--- src/rtl/bernoulli_noise_array.sv ---
// Parametrised Bernoulli noise source: NUM_CH Galois-LFSR channels compared against a shared threshold.
// Optional NOISE_STATS_EN adds a saturating popcount accumulator (stat_clr / ones_cnt).
module bernoulli_noise_array #(
  parameter int unsigned NUM_CH     = 8,
  parameter int unsigned RAND_W     = 8,
  parameter int unsigned WARMUP_CYC = 16
) (
  input  logic              clk,
  input  logic              rstb,
  input  logic              cfg_load,
  input  logic [31:0]       cfg_seed,
  input  logic [RAND_W:0]   cfg_threshold,
  input  logic              enable,
  output logic [NUM_CH-1:0] noise,
  output logic              noise_valid,
  output logic              busy
`ifdef NOISE_STATS_EN
  ,
  input  logic              stat_clr,
  output logic [31:0]       ones_cnt
`endif
);

  localparam int unsigned LFSR_W = 32;
  localparam int unsigned CNT_W  = 8;
  localparam int unsigned PC_W   = $clog2(NUM_CH + 1);
  localparam logic [LFSR_W-1:0] POLY_MASK = 32'h8020_0003;
  localparam logic [LFSR_W-1:0] SEED_MUL  = 32'h9E37_79B9;

  typedef enum logic [1:0] {
    S_IDLE,
    S_WARMUP,
    S_RUN
  } state_t;

  // Right-shifting Galois step; feedback applied when the bit shifted out is 1.
  function automatic logic [LFSR_W-1:0] lfsr_step(input logic [LFSR_W-1:0] x);
    logic [LFSR_W-1:0] nx;
    nx = x >> 1;
    if (x[0]) nx = nx ^ POLY_MASK;
    return nx;
  endfunction

  // Decorrelates channels from one base seed; all-zero would lock the LFSR.
  function automatic logic [LFSR_W-1:0] chan_seed(input logic [LFSR_W-1:0] base,
                                                   input int unsigned ch);
    logic [LFSR_W-1:0] mix;
    logic [LFSR_W-1:0] s;
    mix = LFSR_W'(LFSR_W'(ch + 1) * SEED_MUL);
    s   = base ^ mix;
    if (s == '0) s = LFSR_W'(1);
    return s;
  endfunction

  state_t            state;
  logic [LFSR_W-1:0] lfsr [NUM_CH];
  logic [RAND_W:0]   thr_q;
  logic [CNT_W-1:0]  cnt;
  logic [NUM_CH-1:0] hit_c;

  // Per-channel Bernoulli decision on the current (pre-step) LFSR value.
  always_comb begin
    hit_c = '0;
    for (int unsigned ch = 0; ch < NUM_CH; ch++) begin
      hit_c[ch] = ({1'b0, lfsr[ch][RAND_W-1:0]} < thr_q);
    end
  end

  always_ff @(posedge clk or negedge rstb) begin
    if (!rstb) begin
      state       <= S_IDLE;
      thr_q       <= '0;
      cnt         <= '0;
      noise       <= '0;
      noise_valid <= 1'b0;
      busy        <= 1'b0;
      for (int unsigned ch = 0; ch < NUM_CH; ch++) lfsr[ch] <= LFSR_W'(1);
    end else if (cfg_load) begin
      // Load wins over enable and over warm-up completion.
      for (int unsigned ch = 0; ch < NUM_CH; ch++) lfsr[ch] <= chan_seed(cfg_seed, ch);
      thr_q       <= cfg_threshold;
      cnt         <= '0;
      noise       <= '0;
      noise_valid <= 1'b0;
      if (WARMUP_CYC == 0) begin
        state <= S_RUN;
        busy  <= 1'b0;
      end else begin
        state <= S_WARMUP;
        busy  <= 1'b1;
      end
    end else begin
      case (state)
        S_IDLE: begin
          noise_valid <= 1'b0;
        end
        S_WARMUP: begin
          for (int unsigned ch = 0; ch < NUM_CH; ch++) lfsr[ch] <= lfsr_step(lfsr[ch]);
          cnt         <= cnt + CNT_W'(1);
          noise_valid <= 1'b0;
          if (cnt == CNT_W'(WARMUP_CYC - 1)) begin
            state <= S_RUN;
            busy  <= 1'b0;
          end
        end
        S_RUN: begin
          if (enable) begin
            noise       <= hit_c;
            noise_valid <= 1'b1;
            for (int unsigned ch = 0; ch < NUM_CH; ch++) lfsr[ch] <= lfsr_step(lfsr[ch]);
          end else begin
            noise_valid <= 1'b0;
          end
        end
        default: begin
          state       <= S_IDLE;
          busy        <= 1'b0;
          noise_valid <= 1'b0;
        end
      endcase
    end
  end

`ifdef NOISE_STATS_EN
  logic [PC_W-1:0] pop_c;
  logic [32:0]     sum_c;

  always_comb begin
    pop_c = '0;
    for (int unsigned ch = 0; ch < NUM_CH; ch++) pop_c = pop_c + PC_W'(noise[ch]);
    sum_c = {1'b0, ones_cnt} + 33'(pop_c);
  end

  // Accumulates the registered noise word, so the count trails noise by one cycle.
  always_ff @(posedge clk or negedge rstb) begin
    if (!rstb) begin
      ones_cnt <= '0;
    end else if (stat_clr || cfg_load) begin
      ones_cnt <= '0;
    end else if (noise_valid) begin
      ones_cnt <= sum_c[32] ? 32'hFFFF_FFFF : sum_c[31:0];
    end
  end
`endif

endmodule
--- config.mk ---
export PLATFORM = ihp-sg13g2
export DESIGN_NAME = bernoulli_noise_array
export DESIGN_NICKNAME = d
export VERILOG_FILES = /design/src/rtl/bernoulli_noise_array.sv
export SDC_FILE = /design/constraint.sdc
export NUM_CORES = 1
export LEC_CHECK = 0
export ABC_AREA = 0
export BUFFER_PORTS_ARGS = -buffer_cell sg13g2_buf_4
export CAP_MARGIN = 20
export CELL_PAD_IN_SITES_DETAIL_PLACEMENT = 0
export CELL_PAD_IN_SITES_GLOBAL_PLACEMENT = 1
export CORE_ASPECT_RATIO = 0.75
export CORE_UTILIZATION = 51
export CTS_CLUSTER_SIZE = 8
export DETAILED_ROUTE_END_ITERATION = 6
export PLACE_DENSITY_LB_ADDON = 0.05
export SLEW_MARGIN = 25
export SYNTH_ARGS = -nofsm -noshare
export SYNTH_HDL_FRONTEND = slang
export SYNTH_SLANG_ARGS = --single-unit
--- constraint.sdc ---
create_clock -name clk -period 1.54 [get_ports clk]
set_input_delay 0.231 -clock clk [delete_from_list [all_inputs] [get_ports clk]]
set_output_delay 0.231 -clock clk [all_outputs]
set_load 0.1 [all_outputs]
==> qor.csv, run 1 <==
metric,value,unit
outcome,completed,
largest cells by area after synthesis,"dfrbpq_1, mux2_1, o21ai_1, a21oi_1, nor2_1",
Routed WL,55600,um
Final GP Congestion,0.476,
post-synth top area share,51.0,%
TritonCTS Sinks,284,
Mean Syn Cell Area,17.5,um^2
final non-filler cell total,1759,
number of global-route vias before repair,12100,
"Primary FF master, synth",dfrbpq_1,
wire per inst,31.6,um
TritonCTS clock tree,built,
wire length on Metal3,28500,um
library cells used by synthesis,30,
Boundary Pins,55,
first-pass GRT wire length,85000,um
Commonest cells post-synth,"dfrbpq_1, mux2_1, o21ai_1, inv_1, a21oi_1",
GRT overflow,0,
Placed Cells incl. Taps,1708,
sequential fraction of design power,57.3,%
Setup Skew,9.70,ps
post-route ant nets,0,
number of hold buffers added after cts,0,
Slew Limit Headroom,85.1,%
IO buf count,54,
final worst slack,112,ps
Post-DP Area,28500,um^2
Tapcells,0,
max cap viols,0,
power share of the combinational group,8.9,%
sw power,0.00354,W
Seq cells post-synth,284,
TNS Setup,0,ps
"Clk Latency, worst-skew pair",310,ps
crit start category,register,
Die Ht,235,um
die area,71100,um^2
yosys warns,1,
CORE AREA,52400,um^2
final hold vios,0,
most common cell in the netlist,dfrbpq_1,
Root Buffer,buf_8,
Sw Ratio,18.6,%
DP HPWL,43200,um
overall die width,302,um
Worst VDD drop,0.0128,V
Slew @ Worst Pin,373,ps
min Tclk post-route,1430,ps
DRC violations left,0,
clock transition at the registers of the reported paths,30,ps
PD cells,622,nW/um^2
Vias/cell,6.43,
n_diodes,0,
hold crit path type,primary input to register,
Setup CP Type,register to register,
DRT iter0 DRCs,548,
Mapped Area,27300,um^2
RSZ-0062 raised after global routing,false,
Final Power,0.0190,W
"worst slack, placed",38.5,ps
initial antenna violation count,0,
Final Max Tran Viols,0,
"Seq/Total Area, Yosys",51.0,%
critical path capture point type,register,
crit share post-route,92.7,%
# rows,52,
critical path's slowest cell,dfrbpq_1,
fraction of layout cells with a size suffix above 1,9.55,%
worst path bufs/invs,4,
Clock Path Buffers,3,
nets@finish,1801,
TritonRoute pass-1 iters,4,
Mapped Cells,1559,
finished layout cell area,30600,um^2
Metal4 WL,824,um
Clk network pwr share,33.8,%
# H-tree levels,3,
"Net Count, Synth",1604,
Num CTS Buffers,45,
Leakage Power,1570,nW
cell taking the most area after synthesis,dfrbpq_1,
FMAX,700,MHz
Internal,0.0155,W
crit-path max FO,8,
Metal2 Wirelength,26300,um
synth-to-layout area growth,12.2,%
max-fanout violation count,0,
largest net degree at the start of global routing,9,
initial core utilization,52.1,%
final setup vio count,0,
CP required,1720,ps
FILL cells,2725,
"Arr. time, crit path",1610,ps
cells along the critical path,nand3b_1 > buf_4 > and2_1 > buf_8 > buf_1 > buf_2 > nand2_1 > o21ai_1 > a21oi_1,
routed vias,11300,
global-route total usage across every layer,10.3,%
"slowest stage delay, CP",210,ps
Top delay family on crit path,buffers and inverters,
## power groups by stage
stage | Sequential (W) | Combinational [W] | Clock [W]
after CTS | 0.0109 | 0.00169 | 0.00646
after global routing | 0.0110 | 0.00189 | 0.00672
after floorplan | 0.0108 | 0.00119 | 0
after detailed placement | 0.0110 | 0.00167 | 0
after global placement | 0.0110 | 0.00165 | 0
final | 0.0109 | 0.00169 | 0.00643
## cell type report
cell class	instances	area [um^2]	area share (%)
multi-input combinational	997	11100	36.2
inverter	154	840	2.75
sequential	284	13900	45.5
timing repair buffer	274	2740	8.94
clock inverter	1	10.9	0.0356
clock buffer	49	2030	6.62
## path summary, 6_finish.rpt
| kind | startpoint | endpoint | slack, ps | cells after the start |
|---|---|---|---|---|
| worst min-delay path | cfg_seed[10] | lfsr[42]$_DFFE_PN0P_ | 90 | 2 |
| worst max-delay path | state[0]$_DFFE_PN0P_ | lfsr[100]$_DFFE_PN0P_ | 110 | 9 |
| worst max register to register | state[0]$_DFFE_PN0P_ | lfsr[100]$_DFFE_PN0P_ | 110 | 9 |
| max in group asynchronous | rstb | lfsr[80]$_DFFE_PN0P_ | 800 | 4 |
| min in group asynchronous | rstb | thr_q[6]$_DFFE_PN0P_ | 170 | 1 |
| worst min register to register | noise[2]$_DFFE_PN0P_ | noise[2]$_DFFE_PN0P_ | 280 | 2 |
## cells in the final DEF, fill, tap and decap left out
cell type  instances
inv_4              1
buf_16            40
xor2_1            25
and4_1             3
nand3_1           12
nor2b_1           14
and3_1             6
buf_1            157
nand2_1           86
dfrbpq_1         284
or4_1              3
or3_1              1
a21o_1            13
xnor2_1            6
mux2_1           214
a221oi_1          17
nor2_1           126
nand3b_1           7
buf_8             23
o21ai_1          202
a21oi_1          148
inv_2              1
inv_1            153
a22oi_1           18
buf_2             42
and2_1            15
nor4_1            13
nor3_1             9
nand4_1           11
buf_4             61
nand2b_1          48
## state kept, by name, indices dropped and copies added (netlist names)
| signal | flops |
|---|---|
| cnt | 8 |
| lfsr | 256 |
| noise | 8 |
| noise_valid | 1 |
| state | 2 |
| thr_q | 9 |
## per-stage QoR
step	hold slack (ps)	util, %
3_3_place_gp	281	54.5
5_1_grt	60.6	58.4
2_1_floorplan	303	-
4_1_cts	59.9	58.4
3_5_place_dp	279	54.5
6_report	86.8	58.4
## kinds of logic after synthesis
family                    after synthesis  share of synthesized area (%)
and+or+nand+nor                       354                           10.8
muxes                                 214                           14.2
AOI/OAI and AO/OA                     398                           13.9
buffers and inverters                 278                           8.39
xor gates and xnor gates               31                           1.65
DFF                                   284                           51.0
## what timing repair did
| action | in CTS | in global routing |
|---|---|---|
| gates resized for setup | 0 | 1 |
| setup buffers | 0 | 1 |
| endpoints found under the setup margin | 0 | 1 |
## metal layers
metal	track usage (%)	vias to the layer above	part of all wire [%]
Metal1	-	5919	-
Metal5	0	-	0.031
Metal2	21.9	5233	47
Metal3	19.3	162	51
Metal4	0.0842	3	1.5
(Power assumes the default switching activity.)
==> run 2, diff against run 1 <==
==> constraint.sdc (replaced) <==
create_clock -name clk -period 1.5 [get_ports clk]
set_input_delay 0.225 -clock clk [delete_from_list [all_inputs] [get_ports clk]]
set_output_delay 0.225 -clock clk [all_outputs]
set_load 0.1 [all_outputs]
==> qor.csv, run 2 (synthesis gave the netlist of run 1 again) <==
metric,value,unit,change
outcome,completed,,
die area,71100,um^2,unchanged
n_diodes,0,,unchanged
Top Registers,"lfsr x256, thr_q x9",,
Num CTS Buffers,45,,unchanged
initial antenna violation count,0,,unchanged
Root Buffer,buf_8,,
Vias/cell,6.40,,-0.58%
critical path capture point type,register,,
Clock Path Buffers,3,,unchanged
PD cells,636,nW/um^2,+2.3%
hold crit path type,primary input to register,,
number of hold buffers added after cts,0,,unchanged
wire length on Metal3,28700,um,+0.81%
Metal2 Wirelength,26400,um,+0.43%
Leakage Power,1570,nW,-0.17%
CORE AREA,52400,um^2,unchanged
DRT iter0 DRCs,545,,-0.55%
clock transition at the registers of the reported paths,30,ps,about the same
max cap viols,0,,unchanged
CP required,1690,ps,-30 ps
global-route total usage across every layer,10.4,%,+0.067 points
first-pass GRT wire length,85900,um,+0.98%
Setup Skew,15.5,ps,+5.80 ps
Slew Limit Headroom,86.1,%,+0.92 points
number of flip-flops in the largest register,256,,unchanged
Final Max Tran Viols,0,,unchanged
RSZ-0062 raised after global routing,false,,
# H-tree levels,3,,unchanged
TritonCTS Sinks,284,,unchanged
final non-filler cell total,1772,,+0.74%
flop2flop setup slack,140,ps,+30 ps
# resized after CTS,0,,unchanged
max-fanout violation count,0,,unchanged
final hold vios,0,,unchanged
GRT overflow,0,,unchanged
"worst slack, placed",55.9,ps,+17.4 ps
FMAX,734,MHz,+4.8%
largest net degree at the start of global routing,9,,unchanged
Routed WL,55800,um,+0.43%
Placed Cells incl. Taps,1720,,+0.70%
TNS Setup,0,ps,unchanged
final setup vio count,0,,unchanged
# rows,52,,unchanged
initial core utilization,52.1,%,unchanged
overall die width,302,um,unchanged
DRC violations left,0,,unchanged
Tapcells,0,,unchanged
min Tclk post-route,1360,ps,-65.6 ps
wire per inst,31.5,um,-0.31%
Final Power,0.0196,W,+2.8%
"Arr. time, crit path",1550,ps,-60 ps
Slew @ Worst Pin,350,ps,-23.1 ps
most frequent cells in the layout,"dfrbpq_1, mux2_1, o21ai_1, buf_1, inv_1",,
Boundary Pins,55,,unchanged
fin util,58.7,%,+0.27 points
number of global-route vias before repair,12200,,+0.56%
TritonRoute pass-1 iters,4,,unchanged
Final GP Congestion,0.486,,+2.2%
routed vias,11300,,+0.15%
synth-to-layout area growth,12.7,%,
TritonCTS clock tree,built,,
crit-path max FO,8,,unchanged
Die Ht,235,um,unchanged
Setup CP Type,register to register,,
fraction of layout cells with a size suffix above 1,9.42,%,-0.13 points
nets@finish,1814,,+0.72%
Metal4 WL,730,um,-11%
post-route ant nets,0,,unchanged
"commonest non-fill, non-tap cell in the layout",dfrbpq_1,,
DP HPWL,43300,um,about the same
final worst slack,137,ps,+25.6 ps
Worst VDD drop,0.0135,V,+5.2%
IO buf count,54,,unchanged
largest reg by FF count,lfsr,,
crit share post-route,90.8,%,-1.9 points
crit start category,register,,
"Clk Latency, worst-skew pair",320,ps,about the same
[run 2: repair_timing]
item	in CTS	in global routing
endpoints found under the setup margin	0	1
setup buffers	0	2
endpoints found under the hold margin	0	0
[run 2: routing by layer]
metal   global-route usage [%]  share of wire (%)
Metal3                    19.4                 51
Metal5                       0             0.0072
Metal2                    22.2                 47
Metal4                  0.0301                1.3
[run 2: area by class of cell]
cell class | count | area, um^2
clock buffers | 49 | 2030
clock inverters | 1 | 10.9
fillers | 2703 | 21600
inverters | 154 | 840
multi-input cells | 997 | 11100
flip-flops and latches | 284 | 13900
repair buffers | 287 | 2880
[run 2: worst max-delay path, cell delays in order, from the launching register on]
cell and delay, ps:
dfrbpq_1 210, nand3b_1 100, buf_4 110, and2_1 130, buf_8 120, buf_2 140
buf_2 120, mux2_1 170, nor2_1 90, a21oi_1 50
[run 2: metrics by stage]
step | hold WS [ps] | instance area, um^2
detailed placement | 287 | 28700
floorplan | 297 | 27300
CTS | 49.9 | 30700
global placement | 292 | 28700
finish | 81.9 | 30700
global route | 46.5 | 30700
[run 2: worst paths after layout]
check | cells past startpoint | end | start
setup / recovery | 9 | lfsr[147]$_DFFE_PN0P_ | state[0]$_DFFE_PN0P_
min in group asynchronous | 1 | lfsr[37]$_DFFE_PN0P_ | rstb
max in group asynchronous | 4 | lfsr[226]$_DFFE_PN0P_ | rstb
setup reg to reg | 9 | lfsr[147]$_DFFE_PN0P_ | state[0]$_DFFE_PN0P_
hold / removal | 3 | thr_q[5]$_DFFE_PN0P_ | cfg_threshold[5]
hold reg to reg | 2 | noise[0]$_DFFE_PN0P_ | noise[0]$_DFFE_PN0P_
[run 2: where the power goes]
part / switching (W) / total, W / internal (W)
sequential: 0.000392 / 0.0112 / 0.0108
combinational: 0.000953 / 0.00175 / 0.000801
clock: 0.00230 / 0.00661 / 0.00431
total: 0.00365 / 0.0196 / 0.0159
==> run 3, diff against run 2 <==
==> constraint.sdc (replaced) <==
create_clock -name clk -period 1.5 [get_ports clk]
set_input_delay 0.15 -clock clk [delete_from_list [all_inputs] [get_ports clk]]
set_output_delay 0.15 -clock clk [all_outputs]
set_load 0.01 [all_outputs]
==> qor.csv, run 3 (synthesis gave the netlist of run 1 again) <==
metric,value,unit,change
outcome,completed,,
GRT overflow,0,,unchanged
critical path capture point type,register,,
Final Power,0.0196,W,about the same
initial core utilization,52.1,%,unchanged
min Tclk post-route,1400,ps,+37.6 ps
"Arr. time, crit path",1590,ps,+40 ps
Final GP Congestion,0.485,,-0.37%
flop2flop setup slack,100,ps,-40 ps
Setup CP Type,register to register,,
largest reg by FF count,lfsr,,
TritonRoute pass-1 iters,5,,+1
post-route ant nets,0,,unchanged
RSZ-0062 raised after global routing,false,,
TNS Setup,0,ps,unchanged
Root Buffer,buf_8,,
sw power,0.00365,W,about the same
CP required,1690,ps,about the same
worst hold endpoint,lfsr[214]$_DFFE_PN0P_,,
Vias/cell,6.35,,-0.77%
power share of the combinational group,9.0,%,about the same
Placed Cells incl. Taps,1707,,-0.76%
sequential fraction of design power,57.3,%,about the same
worst r2r src,state[1]$_DFFE_PN0P_,,
post-CTS setup buffers,0,,unchanged
final setup vio count,0,,unchanged
R2R cell count,8,,-1
Leakage Power,1560,nW,-0.48%
startpoint of the worst hold path,cfg_seed[22],,
hold path cells,2,,-1
DRC violations left,0,,unchanged
Num CTS Buffers,45,,unchanged
Worst VDD drop,0.00796,V,-41%
final hold vios,0,,unchanged
global-route total usage across every layer,10.4,%,about the same
PD cells,635,nW/um^2,-0.19%
TritonCTS clock tree,built,,
TritonCTS Sinks,284,,unchanged
first-pass GRT wire length,86000,um,+0.19%
Tapcells,0,,unchanged
hold crit path type,primary input to register,,
CORE AREA,52400,um^2,unchanged
crit share post-route,93.3,%,+2.5 points
max-fanout violation count,0,,unchanged
Clk network pwr share,33.7,%,about the same
largest net degree at the start of global routing,9,,unchanged
cells along the critical path,nand2b_1 > and2_1 > buf_8 > buf_4 > buf_1 > mux2_1 > o21ai_1 > inv_1,,
final non-filler cell total,1771,,-0.056%
Sw Ratio,18.6,%,about the same
Top Registers,"lfsr x256, thr_q x9",,
# rows,52,,unchanged
"Clk Latency, worst-skew pair",320,ps,about the same
Die Ht,235,um,unchanged
initial antenna violation count,0,,unchanged
IO buf count,54,,unchanged
Boundary Pins,55,,unchanged
number of flip-flops in the largest register,256,,unchanged
Final Max Tran Viols,0,,unchanged
overall die width,302,um,unchanged
"commonest non-fill, non-tap cell in the layout",dfrbpq_1,,
clock transition at the registers of the reported paths,30,ps,about the same
Clock Path Buffers,3,,unchanged
n_diodes,0,,unchanged
DP HPWL,43600,um,+0.72%
die area,71100,um^2,unchanged
wire per inst,31.6,um,+0.42%
most frequent cells in the layout,"dfrbpq_1, mux2_1, o21ai_1, buf_1, inv_1",,
R2R Path End,lfsr[46]$_DFFE_PN0P_,,
"slowest stage delay, CP",210,ps,about the same
max cap viols,0,,unchanged
Slew @ Worst Pin,334,ps,-15.7 ps
number of global-route vias before repair,12200,,+0.79%
Setup Skew,11.8,ps,-3.68 ps
synth-to-layout area growth,13.0,%,
# H-tree levels,3,,unchanged
Top delay family on crit path,buffers and inverters,,
Internal,0.0159,W,about the same
fraction of layout cells with a size suffix above 1,8.58,%,-0.84 points
nets@finish,1813,,-0.055%
critical path's slowest cell,mux2_1,,
Slew Limit Headroom,86.7,%,+0.63 points
Routed WL,56000,um,+0.36%
crit-path max FO,7,,-1
routed vias,11200,,-0.83%
FMAX,714,MHz,-2.7%
DRT iter0 DRCs,507,,-7.0%
crit start category,register,,
worst path bufs/invs,4,,unchanged
## run 3: how the worst max path moves through the flow
stage / start / end / slack [ps] / depth (start not counted)
after floorplan: state[0]$_DFFE_PN0P_ / lfsr[13]$_DFFE_PN0P_ / 360 / 8
after global placement: state[1]$_DFFE_PN0P_ / lfsr[47]$_DFFE_PN0P_ / 150 / 8
after detailed placement: state[1]$_DFFE_PN0P_ / lfsr[46]$_DFFE_PN0P_ / 110 / 8
after CTS: state[0]$_DFFE_PN0P_ / lfsr[46]$_DFFE_PN0P_ / 90 / 8
after global routing: state[1]$_DFFE_PN0P_ / lfsr[174]$_DFFE_PN0P_ / 4 / 8
final: state[1]$_DFFE_PN0P_ / lfsr[46]$_DFFE_PN0P_ / 100 / 8
## run 3: stage by stage
step                      setup WS, ps  area [um^2]  utilization (%)  hold WS (ps)
after CTS                         85.3        30800             58.8          1.81
final                             99.8        30800             58.9          38.7
after global routing              3.93        30800             58.9          2.27
after floorplan                    356        27300                -           222
after global placement             148        28500             54.5           283
after detailed placement           106        28500             54.5           285
## run 3: power by group through the flow
stage / Clock [W] / Combinational (W) / Sequential (W)
floorplan: 0 / 0.00122 / 0.0111
detailed placement: 0 / 0.00172 / 0.0113
CTS: 0.00664 / 0.00176 / 0.0112
finish: 0.00660 / 0.00177 / 0.0112
global route: 0.00692 / 0.00196 / 0.0113
global placement: 0 / 0.00170 / 0.0113
## run 3: per-layer routing
metal | vias to the layer above | wire [um] | global-route usage (%)
Metal1 | 5934 | - | -
Metal2 | 5192 | 26000 | 21.7
Metal3 | 112 | 29300 | 19.8
Metal4 | 2 | 658 | 0
Metal5 | - | 1 | 0
## run 3: area by class of cell
type,count,area [um^2]
sequential,284,13900
multi-input combinational,997,11100
clock buffer,49,2030
inverter,154,840
fill,2737,21500
clock inverter,1,10.9
timing repair buffer,286,2960
## run 3: worst reg2reg max path: stages (launching register included)
cell and delay, ps:
dfrbpq_1 200, nand2b_1 130, and2_1 170, buf_8 120, buf_4 120, buf_1 190, mux2_1 210, o21ai_1 100
inv_1 50
## run 3: timing repair
item | CTS | global route
hold endpoints to repair | 18 | 3
gates resized for setup | 0 | 1
hold buffers | 11 | 3
setup endpoints to repair | 0 | 1
